==> src/rtl/symbol_align_ctrl.sv <==
// Symbol alignment controller: sweeps delay_chain 0..15, measures one error window
// per delay after a settle period, then applies the delay with the fewest errors.
// Optional macro SYMBOL_ALIGN_TRACK_EN: keep measuring while locked, resweep on loss.
module symbol_align_ctrl #(
  parameter int WIN_LOG2    = 10,
  parameter int SETTLE      = 4,
  parameter int ACCEPT_ERRS = 8,
  parameter int LOSS_ERRS   = 64
) (
  input  logic                sys_clk,
  input  logic                reset,
  input  logic                sym_clk_ena,
  input  logic                sym_error,
  input  logic                start,
  output logic [3:0]          delay_chain,
  output logic                busy,
  output logic                locked,
  output logic                align_fail,
  output logic [WIN_LOG2:0]   best_errs
);

  // Error counts are one bit wider than the window index so a window with an
  // error on every symbol (count = 2^WIN_LOG2) still fits without saturation.
  localparam int CW = WIN_LOG2 + 1;
  localparam int SW = (SETTLE > 1) ? $clog2(SETTLE) : 1;

  localparam logic [SW-1:0]       SETTLE_LAST = SW'(SETTLE - 1);
  localparam logic [WIN_LOG2-1:0] WIN_LAST    = '1;
  localparam logic [CW-1:0]       ACCEPT_LIM  = CW'(ACCEPT_ERRS);
  localparam logic [3:0]          DLY_LAST    = 4'd15;
`ifdef SYMBOL_ALIGN_TRACK_EN
  localparam logic [CW-1:0]       LOSS_LIM    = CW'(LOSS_ERRS);
`endif

  // Parameter sanity: a zero settle length has no meaning, and a loss limit
  // at or below the accept limit would declare loss on an accepted delay.
  if (SETTLE < 1) begin : g_bad_settle
    $error("SETTLE must be at least 1");
  end
  if (LOSS_ERRS <= ACCEPT_ERRS) begin : g_bad_loss
    $error("LOSS_ERRS must exceed ACCEPT_ERRS");
  end

  typedef enum logic [2:0] {
    ST_IDLE,
    ST_SETTLE,
    ST_MEASURE,
    ST_DECIDE,
    ST_LOCKED,
    ST_FAIL
  } state_t;

  state_t              state, state_nxt;
  logic [3:0]          dly_nxt;
  logic                busy_nxt, locked_nxt, fail_nxt;
  logic [CW-1:0]       berrs_nxt;
  logic [CW-1:0]       min_errs, min_nxt;
  logic [3:0]          best_dly, best_nxt;
  logic [CW-1:0]       err_cnt, err_nxt;
  logic [WIN_LOG2-1:0] win_cnt, win_nxt;
  logic [SW-1:0]       settle_cnt, settle_nxt;
  logic [CW-1:0]       win_total;
  logic                restart;

  // Window error count including the symbol presented this cycle.
  always_comb begin
    win_total = err_cnt + {{(CW-1){1'b0}}, sym_error};
  end

  // State and datapath registers; reset wins over any simultaneous start.
  always_ff @(posedge sys_clk) begin
    if (reset) begin
      state       <= ST_IDLE;
      delay_chain <= '0;
      busy        <= 1'b0;
      locked      <= 1'b0;
      align_fail  <= 1'b0;
      best_errs   <= '0;
      min_errs    <= '1;
      best_dly    <= '0;
      err_cnt     <= '0;
      win_cnt     <= '0;
      settle_cnt  <= '0;
    end else begin
      state       <= state_nxt;
      delay_chain <= dly_nxt;
      busy        <= busy_nxt;
      locked      <= locked_nxt;
      align_fail  <= fail_nxt;
      best_errs   <= berrs_nxt;
      min_errs    <= min_nxt;
      best_dly    <= best_nxt;
      err_cnt     <= err_nxt;
      win_cnt     <= win_nxt;
      settle_cnt  <= settle_nxt;
    end
  end

  // Next-state and next-datapath logic; everything holds unless a state acts.
  always_comb begin
    state_nxt  = state;
    dly_nxt    = delay_chain;
    busy_nxt   = busy;
    locked_nxt = locked;
    fail_nxt   = align_fail;
    berrs_nxt  = best_errs;
    min_nxt    = min_errs;
    best_nxt   = best_dly;
    err_nxt    = err_cnt;
    win_nxt    = win_cnt;
    settle_nxt = settle_cnt;
    restart    = start;

    unique case (state)
      ST_IDLE: begin
      end

      // Discard symbols while the delay line output settles.
      ST_SETTLE: begin
        if (sym_clk_ena) begin
          if (settle_cnt == SETTLE_LAST) begin
            settle_nxt = '0;
            err_nxt    = '0;
            win_nxt    = '0;
            state_nxt  = ST_MEASURE;
          end else begin
            settle_nxt = settle_cnt + SW'(1);
          end
        end
      end

      // Count errors over one window, then record a strictly better result so
      // that ties keep the lowest delay.
      ST_MEASURE: begin
        if (sym_clk_ena) begin
          err_nxt = win_total;
          if (win_cnt == WIN_LAST) begin
            win_nxt = '0;
            if (win_total < min_errs) begin
              min_nxt  = win_total;
              best_nxt = delay_chain;
            end
            if (delay_chain == DLY_LAST) begin
              state_nxt = ST_DECIDE;
            end else begin
              dly_nxt    = delay_chain + 4'd1;
              settle_nxt = '0;
              state_nxt  = ST_SETTLE;
            end
          end else begin
            win_nxt = win_cnt + WIN_LOG2'(1);
          end
        end
      end

      // Apply the best delay and judge it; counters are cleared so tracking
      // windows start aligned to the LOCKED entry.
      ST_DECIDE: begin
        dly_nxt   = best_dly;
        berrs_nxt = min_errs;
        busy_nxt  = 1'b0;
        err_nxt   = '0;
        win_nxt   = '0;
        if (min_errs <= ACCEPT_LIM) begin
          locked_nxt = 1'b1;
          state_nxt  = ST_LOCKED;
        end else begin
          fail_nxt  = 1'b1;
          state_nxt = ST_FAIL;
        end
      end

      ST_LOCKED: begin
`ifdef SYMBOL_ALIGN_TRACK_EN
        // Back-to-back windows at the fixed delay; a bad window forces a resweep.
        if (sym_clk_ena) begin
          if (win_cnt == WIN_LAST) begin
            win_nxt   = '0;
            err_nxt   = '0;
            berrs_nxt = win_total;
            if (win_total >= LOSS_LIM) begin
              restart = 1'b1;
            end
          end else begin
            win_nxt = win_cnt + WIN_LOG2'(1);
            err_nxt = win_total;
          end
        end
`endif
      end

      ST_FAIL: begin
      end

      default: begin
        state_nxt = ST_IDLE;
      end
    endcase

    // A (re)start from any state begins a fresh sweep from delay 0.
    if (restart) begin
      state_nxt  = ST_SETTLE;
      dly_nxt    = '0;
      min_nxt    = '1;
      best_nxt   = '0;
      busy_nxt   = 1'b1;
      locked_nxt = 1'b0;
      fail_nxt   = 1'b0;
      err_nxt    = '0;
      win_nxt    = '0;
      settle_nxt = '0;
    end
  end

endmodule

==> config.mk <==
export PLATFORM = asap7
export DESIGN_NAME = symbol_align_ctrl
export DESIGN_NICKNAME = d
export VERILOG_FILES = /design/src/rtl/symbol_align_ctrl.sv
export SDC_FILE = /design/constraint.sdc
export NUM_CORES = 1
export LEC_CHECK = 0
export ABC_AREA = 1
export BUFFER_PORTS_ARGS = -buffer_cell BUFx3_ASAP7_75t_R
export CAP_MARGIN = 20
export CORE_AREA = 0.8 0.8 17.9 9.6
export CORNER = BC
export DETAILED_ROUTE_END_ITERATION = 10
export DIE_AREA = 0 0 18.7 10.4
export GPL_ROUTABILITY_DRIVEN = 0
export PLACE_DENSITY = 0.63
export SYNTH_ARGS = -nofsm -noshare
export SYNTH_HDL_FRONTEND = slang
export SYNTH_SLANG_ARGS = --single-unit
==> constraint.sdc <==
# times in ps, capacitances in fF
create_clock -name sys_clk -period 320 [get_ports sys_clk]
set_input_delay 16 -clock sys_clk [delete_from_list [all_inputs] [get_ports sys_clk]]
set_output_delay 16 -clock sys_clk [all_outputs]
set_load 1 [all_outputs]
==> results of run 1 <==
registers in the layout, summed over array words and instances (netlist names), 2 cells and up:
name         cells
best_errs       11
min_errs        11
best_dly         4
win_cnt         10
delay_chain      4
state            3
err_cnt         11
settle_cnt       2
cell type report:
type,count,area share [%]
clock buffers,14,4.02
clock inverters,1,0.130
inverters,80,6.48
multi-input cells,265,50.5
flip-flops and latches,59,30.6
well taps,64,3.32
repair buffers,31,4.90
critical path: cells and delay by family, from the launching register on:
family | cells | cell delay [ps]
xor+xnor | 1 | 30
flops | 1 | 56
compound gates | 2 | 33
simple gates | 9 | 145
buf+inv | 1 | 25
layer usage:
| metal | share of wire (%) | up-vias |
|---|---|---|
| M2 | 52 | 1876 |
| M7 | 0 | - |
| M5 | 0.92 | 0 |
| M3 | 36 | 172 |
| M6 | 0 | 0 |
| M1 | - | 1396 |
| M4 | 10 | 13 |
path summary, 6_finish.rpt:
kind / from / to / slack [ps] / cells past startpoint
worst max register to register: err_cnt[1] / best_dly[2] / 12 / 13
worst min register to register: win_cnt[1] / win_cnt[1] / 42 / 1
worst max-delay path: err_cnt[1] / best_dly[2] / 12 / 13
worst min-delay path: start / busy / 6 / 4
layout by cell type, fill, tap and decap left out, drive strengths merged, types with 3 or more instances in the layout:
cell type and instances:
AND2 26, OAI21 18, NAND3 8, XOR2 7
AND3 22, OR2 4, AO22 4, AND4 3
OA21 31, INV 81, OA211 6, AOI21 21
BUF 45, NAND2 48, AO21 19, DFFHQN 59
AO32 7, NOR3 6, NOR2 29
kinds of logic after synthesis:
logic type,count (synthesis),share of synthesized area [%]
xor+xnor,8,2.57
buf+inv,92,9.56
simple gates,147,29.7
fa+ha+maj,1,0.260
compound gates,109,23.8
flops,59,34.1
per-stage QoR:
stage	area (um^2)	worst slack, ps	total power (W)
after floorplan	50.5	28.9	0.000318
after global placement	53.8	16.3	0.000326
after detailed placement	53.8	9.71	0.000326
after CTS	56.2	12.0	0.000615
after global routing	56.2	1.97	0.000625
final	56.2	12.4	0.000613
power groups by stage:
stage,Sequential [W],Clock [W],Combinational [W]
2_1_floorplan,0.000291,0,0.0000269
3_3_place_gp,0.000292,0,0.0000341
3_5_place_dp,0.000292,0,0.0000343
4_1_cts,0.000282,0.000299,0.0000347
5_1_grt,0.000281,0.000307,0.0000365
6_report,0.000282,0.000296,0.0000345
timing repair:
item                                    4_1_cts  5_1_grt
endpoints found under the setup margin        0        3
resized for setup                             0        2
hold endpoints to repair                      1        0
hold buffers                                  1        0
==> flow_metrics.env, run 1 <==
export IMPL_path_class="reg -> reg"
export IMPL_instances_no_fill=514
export IMPL_vdd_drop_max_mv=2.56
export IMPL_row_count=32
export IMPL_routed_wirelength_um=983
export IMPL_ys_warn_count=1
export IMPL_ios=23
export IMPL_comb_power_share_pct=5.6
export IMPL_cts_clk_slew_worst_paths_ps=17
export IMPL_drtIter0Drc=61
export IMPL_die_area_um2=194
export IMPL_internal_power_w=0.000481
export IMPL_die_w_um=18.7
export IMPL_top_usage_layer="M2"
export IMPL_post_cts_setup_buffers=0
export IMPL_finalSetupTns_ps=0
export IMPL_p_sw_w=0.000131
export IMPL_m2_length_um=515
export IMPL_antenna_cells=0
export IMPL_synth_largest_area_cell="DFFHQNx1"
export IMPL_clockBufferDepth=2
export IMPL_power_frac_seq_pct=46.0
export IMPL_seqCellArea_um2=17.2
export IMPL_drive_gt1_share_pct=31.1
export IMPL_start_util_pct=34.2
export IMPL_worstSetupEndpointType="flip-flop"
export IMPL_m3WireLength_um=358
export IMPL_skew_ps=3.42
export IMPL_ys_top_cells_by_area="DFFHQNx1, NAND2x1, INVx1, OA21x2, AOI21x1"
export IMPL_whs_ps=6.26
export IMPL_clk_latency_ps=47
export IMPL_post_drt_wl_per_cell_um=1.91
export IMPL_synth_common_cells="INVx1, DFFHQNx1, NAND2x1, OA21x2"
export IMPL_syn_area_um2=50.5
export IMPL_htreeDepth=3
export IMPL_area_growth_pct=11.5
export IMPL_vias=3457
export IMPL_swShare_pct=21.5
export IMPL_ys_seq_elements=59
export IMPL_critPathArrivalTime_ps=345
export IMPL_slew_limit_headroom_pct=73.5
export IMPL_tightestPinTransition_ps=84.9
export IMPL_cp_max_fo=16
export IMPL_crit_required_ps=357
export IMPL_synth_most_common_cell="INVx1"
export IMPL_cts_made_buffers=9
export IMPL_netlist_instances=416
export IMPL_path_cells="NOR3x2, NAND3x2, NOR2x2, NAND2x2, NOR2x2, NAND2x2, XOR2x1, NAND2x1, AOI21x1, AOI21x1, BUFx6f, AND2x2, NOR2x1"
export IMPL_clock_fmax_mhz=3250
export IMPL_setup_viol=0
export IMPL_crit_path_top_delay_cell="DFFHQNx1"
export IMPL_cap_violations=0
export IMPL_gr_total_overflow=0
export IMPL_finalHoldViolCount=0
export IMPL_dr_wl_m4_um=100
export IMPL_drt_pass1_iter_count=4
export IMPL_ys_async_sr_fraction_pct=0
export IMPL_min_period_ps=308
export IMPL_synth_top_area_share_pct=34.1
export IMPL_route_detailed_drc=0
export IMPL_core_region_area_um2=147
export IMPL_cts_sinks=59
export IMPL_post_route_util_pct=38.2
export IMPL_m3_usage_pct=8.88
export IMPL_ant_nets=0
export IMPL_slowest_delay_ps=56
export IMPL_fp_dieH_um=10.4
export IMPL_hold_path_class="in -> reg"
export IMPL_final_nets=451
export IMPL_slew_violations=0
export IMPL_p_leak_nw=36.3
export IMPL_hpwl_um=751
export IMPL_p_per_area_nw_per_um2=10900
export IMPL_use_m2_pct=19.2
export IMPL_grt_total_usage_pct=6.49
export IMPL_rsz0062_at_grt="false"
export IMPL_via_per_inst=6.73
export IMPL_grt_pass1_vias=3023
export IMPL_status="complete, no violations"
export IMPL_io_buffers=22
export IMPL_placed_cells=498
export IMPL_avgSynthCellArea_um2=0.121
export IMPL_synthFlopType="DFFHQNx1"
export IMPL_p_clk_share_pct=48.4
export IMPL_fillers=712
export IMPL_cts_root_buf="BUFx4"
export IMPL_period_share_pct=96.1
export IMPL_syn_num_nets=421
export IMPL_cts_tree="done"
export IMPL_m4_usage_pct=2.89
export IMPL_start_kind="flip-flop"
export IMPL_multi_input_area_um2=28.4
export IMPL_grt_max_degree=27
export IMPL_synth_cell_types=35
export IMPL_grt_pass1_wl_um=1570
export IMPL_ys_seq_area_share_pct=34.1
(Power assumes the default switching activity.)
==> run 2, diff against run 1 <==
--- a/config.mk
+++ b/config.mk
@@ -13,7 +13,7 @@
 export DETAILED_ROUTE_END_ITERATION = 10
 export DIE_AREA = 0 0 18.7 10.4
 export GPL_ROUTABILITY_DRIVEN = 0
-export PLACE_DENSITY = 0.63
+export PLACE_DENSITY = 0.64
 export SYNTH_ARGS = -nofsm -noshare
 export SYNTH_HDL_FRONTEND = slang
 export SYNTH_SLANG_ARGS = --single-unit
==> constraint.sdc (replaced) <==
# times in ps, capacitances in fF
create_clock -name sys_clk -period 280 [get_ports sys_clk]
set_input_delay 14 -clock sys_clk [delete_from_list [all_inputs] [get_ports sys_clk]]
set_output_delay 14 -clock sys_clk [all_outputs]
set_load 1 [all_outputs]
==> run 2 against run 1 <==
  * Sequential cell count unchanged
  * Combinational power up 16%
  * Non-clock buffer count up 15
  * Sequential share of layout area down 0.93 points
  * Sequential power up 14%
  * Critical path depth up 2
  * Critical path type unchanged
  * Largest cell class unchanged
==> flow_metrics.env, run 2 (synthesis gave the netlist of run 1 again) <==
export IMPL_cts_tree="done"
export IMPL_ios=23
export IMPL_p_leak_nw=39.0
export IMPL_cts_made_buffers=9
export IMPL_antenna_cells=0
export IMPL_status="complete, no violations"
export IMPL_grt_max_degree=26
export IMPL_cp_max_fo=11
export IMPL_skew_ps=2.90
export IMPL_final_nets=466
export IMPL_hold_path_class="in -> reg"
export IMPL_ant_nets=0
export IMPL_path_common_cell="OAI21x1"
export IMPL_swShare_pct=21.5
export IMPL_tightestPinTransition_ps=84.5
export IMPL_core_region_area_um2=147
export IMPL_min_period_ps=274
export IMPL_cts_clk_slew_worst_paths_ps=17
export IMPL_slew_limit_headroom_pct=73.6
export IMPL_p_clk_share_pct=48.1
export IMPL_rrSetupSlack_ps=6
export IMPL_io_buffers=22
export IMPL_grt_pass1_vias=3100
export IMPL_finalHoldViolCount=0
export IMPL_via_per_inst=6.76
export IMPL_instances_no_fill=530
export IMPL_mostFrequentLayoutCell="INVx1"
export IMPL_min_to="busy"
export IMPL_power_frac_seq_pct=46.2
export IMPL_drtIter0Drc=46
export IMPL_worstSetupEndpointType="flip-flop"
export IMPL_route_detailed_drc=0
export IMPL_htreeDepth=3
export IMPL_internal_power_w=0.000546
export IMPL_drt_pass1_iter_count=5
export IMPL_rsz0062_at_grt="true"
export IMPL_slew_violations=0
export IMPL_path_cells="INVx3, NAND2x2, NOR3x2, NAND3x2, BUFx6f, OAI21x1, INVx2, OAI21x1, NAND2x1, OAI21x1, OAI21x1, AOI21x1, INVx3, NAND2x1, NAND2x2"
export IMPL_seqCellArea_um2=17.2
export IMPL_cap_violations=0
export IMPL_start_kind="flip-flop"
export IMPL_rr_endpoint="min_errs[0]"
export IMPL_routed_wirelength_um=1020
export IMPL_post_drt_wl_per_cell_um=1.92
export IMPL_cts_root_buf="BUFx4"
export IMPL_path_buf_inv=4
export IMPL_gr_total_overflow=0
export IMPL_dpl_cell_area_um2=54.5
export IMPL_clock_fmax_mhz=3650
export IMPL_die_area_um2=194
export IMPL_top_regs="best_errs (11), err_cnt (11), min_errs (11)"
export IMPL_final_cell_area_um2=58.1
export IMPL_path_class="reg -> reg"
export IMPL_hpwl_um=759
export IMPL_placed_cells=505
export IMPL_period_share_pct=97.8
export IMPL_cts_sinks=59
export IMPL_critPathTopFamily="simple AND/OR/NAND/NOR gates"
export IMPL_hold_path_startpoint="start"
export IMPL_critPathArrivalTime_ps=312
export IMPL_drive_gt1_share_pct=34.8
export IMPL_vdd_drop_max_mv=3.01
export IMPL_crit_cells=15
export IMPL_fp_dieH_um=10.4
export IMPL_multi_input_area_um2=28.7
export IMPL_grt_total_usage_pct=6.62
export IMPL_start_util_pct=34.2
export IMPL_crit_path_top_delay_cell="DFFHQNx2"
export IMPL_crit_required_ps=318
export IMPL_slowest_delay_ps=53
export IMPL_die_w_um=18.7
export IMPL_layout_common_cells="INVx1, DFFHQNx1, NAND2x1, BUFx3, OA21x2"
export IMPL_p_sw_w=0.000150
export IMPL_vias=3582
export IMPL_clockBufferDepth=2
export IMPL_row_count=32
export IMPL_p_per_area_nw_per_um2=12000
export IMPL_grt_pass1_wl_um=1610
export IMPL_hold_depth=4
export IMPL_setup_viol=0
export IMPL_clk_latency_ps=46
export IMPL_comb_power_share_pct=5.7
export IMPL_reg2reg_from="err_cnt[0]"
export IMPL_r2r_cells=15
export IMPL_area_growth_pct=15.1
export IMPL_fillers=701
-- run 2: changes by cell type in the layout (fill, tap and decap cells not counted), sizes merged --
cell,delta
BUF,+16
-- run 2: worst register-to-register path: stages, from the launching register on --
cell and delay (ps):
DFFHQNx2 53, INVx3 11, NAND2x2 13, NOR3x2 14, NAND3x2 18, BUFx6f 17
OAI21x1 15, INVx2 14, OAI21x1 9, NAND2x1 12, OAI21x1 11, OAI21x1 11
AOI21x1 18, INVx3 23, NAND2x1 17, NAND2x2 11
-- run 2: worst max-delay path by stage --
stage / start / end / slack (ps)
2_1_floorplan: err_cnt[0] / min_errs[0] / -1
3_3_place_gp: err_cnt[0] / best_dly[1] / 4
3_5_place_dp: err_cnt[0] / best_dly[1] / 0.4
4_1_cts: err_cnt[0] / best_dly[0] / 2
5_1_grt: err_cnt[0] / min_errs[5] / -5
6_report: err_cnt[0] / min_errs[0] / 6
-- run 2: metrics by stage --
stage	setup TNS, ps	worst slack, ps	power [W]	hold slack (ps)	utilization [%]
finish	0	6.15	0.000697	5.02	39.4
detailed placement	0	0.405	0.000373	41.2	37.0
floorplan	-2.88	-1.44	0.000364	29.0	-
CTS	0	2.45	0.000700	3.95	38.6
global route	-51.1	-4.56	0.000713	3.16	39.4
global placement	0	4.48	0.000372	40.4	37.0
-- run 2: cell type report --
| class | instances | share of cell area (%) |
|---|---|---|
| Tap cell | 64 | 3.21 |
| Multi-Input combinational cell | 265 | 49.4 |
| Clock inverter | 1 | 0.126 |
| Inverter | 80 | 6.35 |
| Timing Repair Buffer | 46 | 7.36 |
| Clock buffer | 15 | 3.87 |
| Sequential cell | 59 | 29.7 |
-- run 2: repair_timing --
action,in CTS,in global routing
endpoints found under the setup margin,0,15
endpoints found under the hold margin,1,0
setup buffers,0,6
resized for setup,0,8
hold buffers,1,0
-- run 2: power by group through the flow --
| stage | Clock (W) | Combinational (W) | Sequential (W) |
|---|---|---|---|
| 3_5_place_dp | 0 | 0.0000395 | 0.000333 |
| 5_1_grt | 0.000349 | 0.0000418 | 0.000322 |
| 3_3_place_gp | 0 | 0.0000392 | 0.000333 |
| 4_1_cts | 0.000338 | 0.0000400 | 0.000322 |
| 2_1_floorplan | 0 | 0.0000307 | 0.000333 |
| 6_report | 0.000335 | 0.0000400 | 0.000322 |
-- run 2: routing by layer --
metal	up-vias	wire length (um)	track usage [%]
M7	-	0	0
M6	0	0	0
M5	0	12	1.42
M4	13	71	2.23
M3	151	375	9.34
M2	1991	556	19.8
M1	1427	-	-
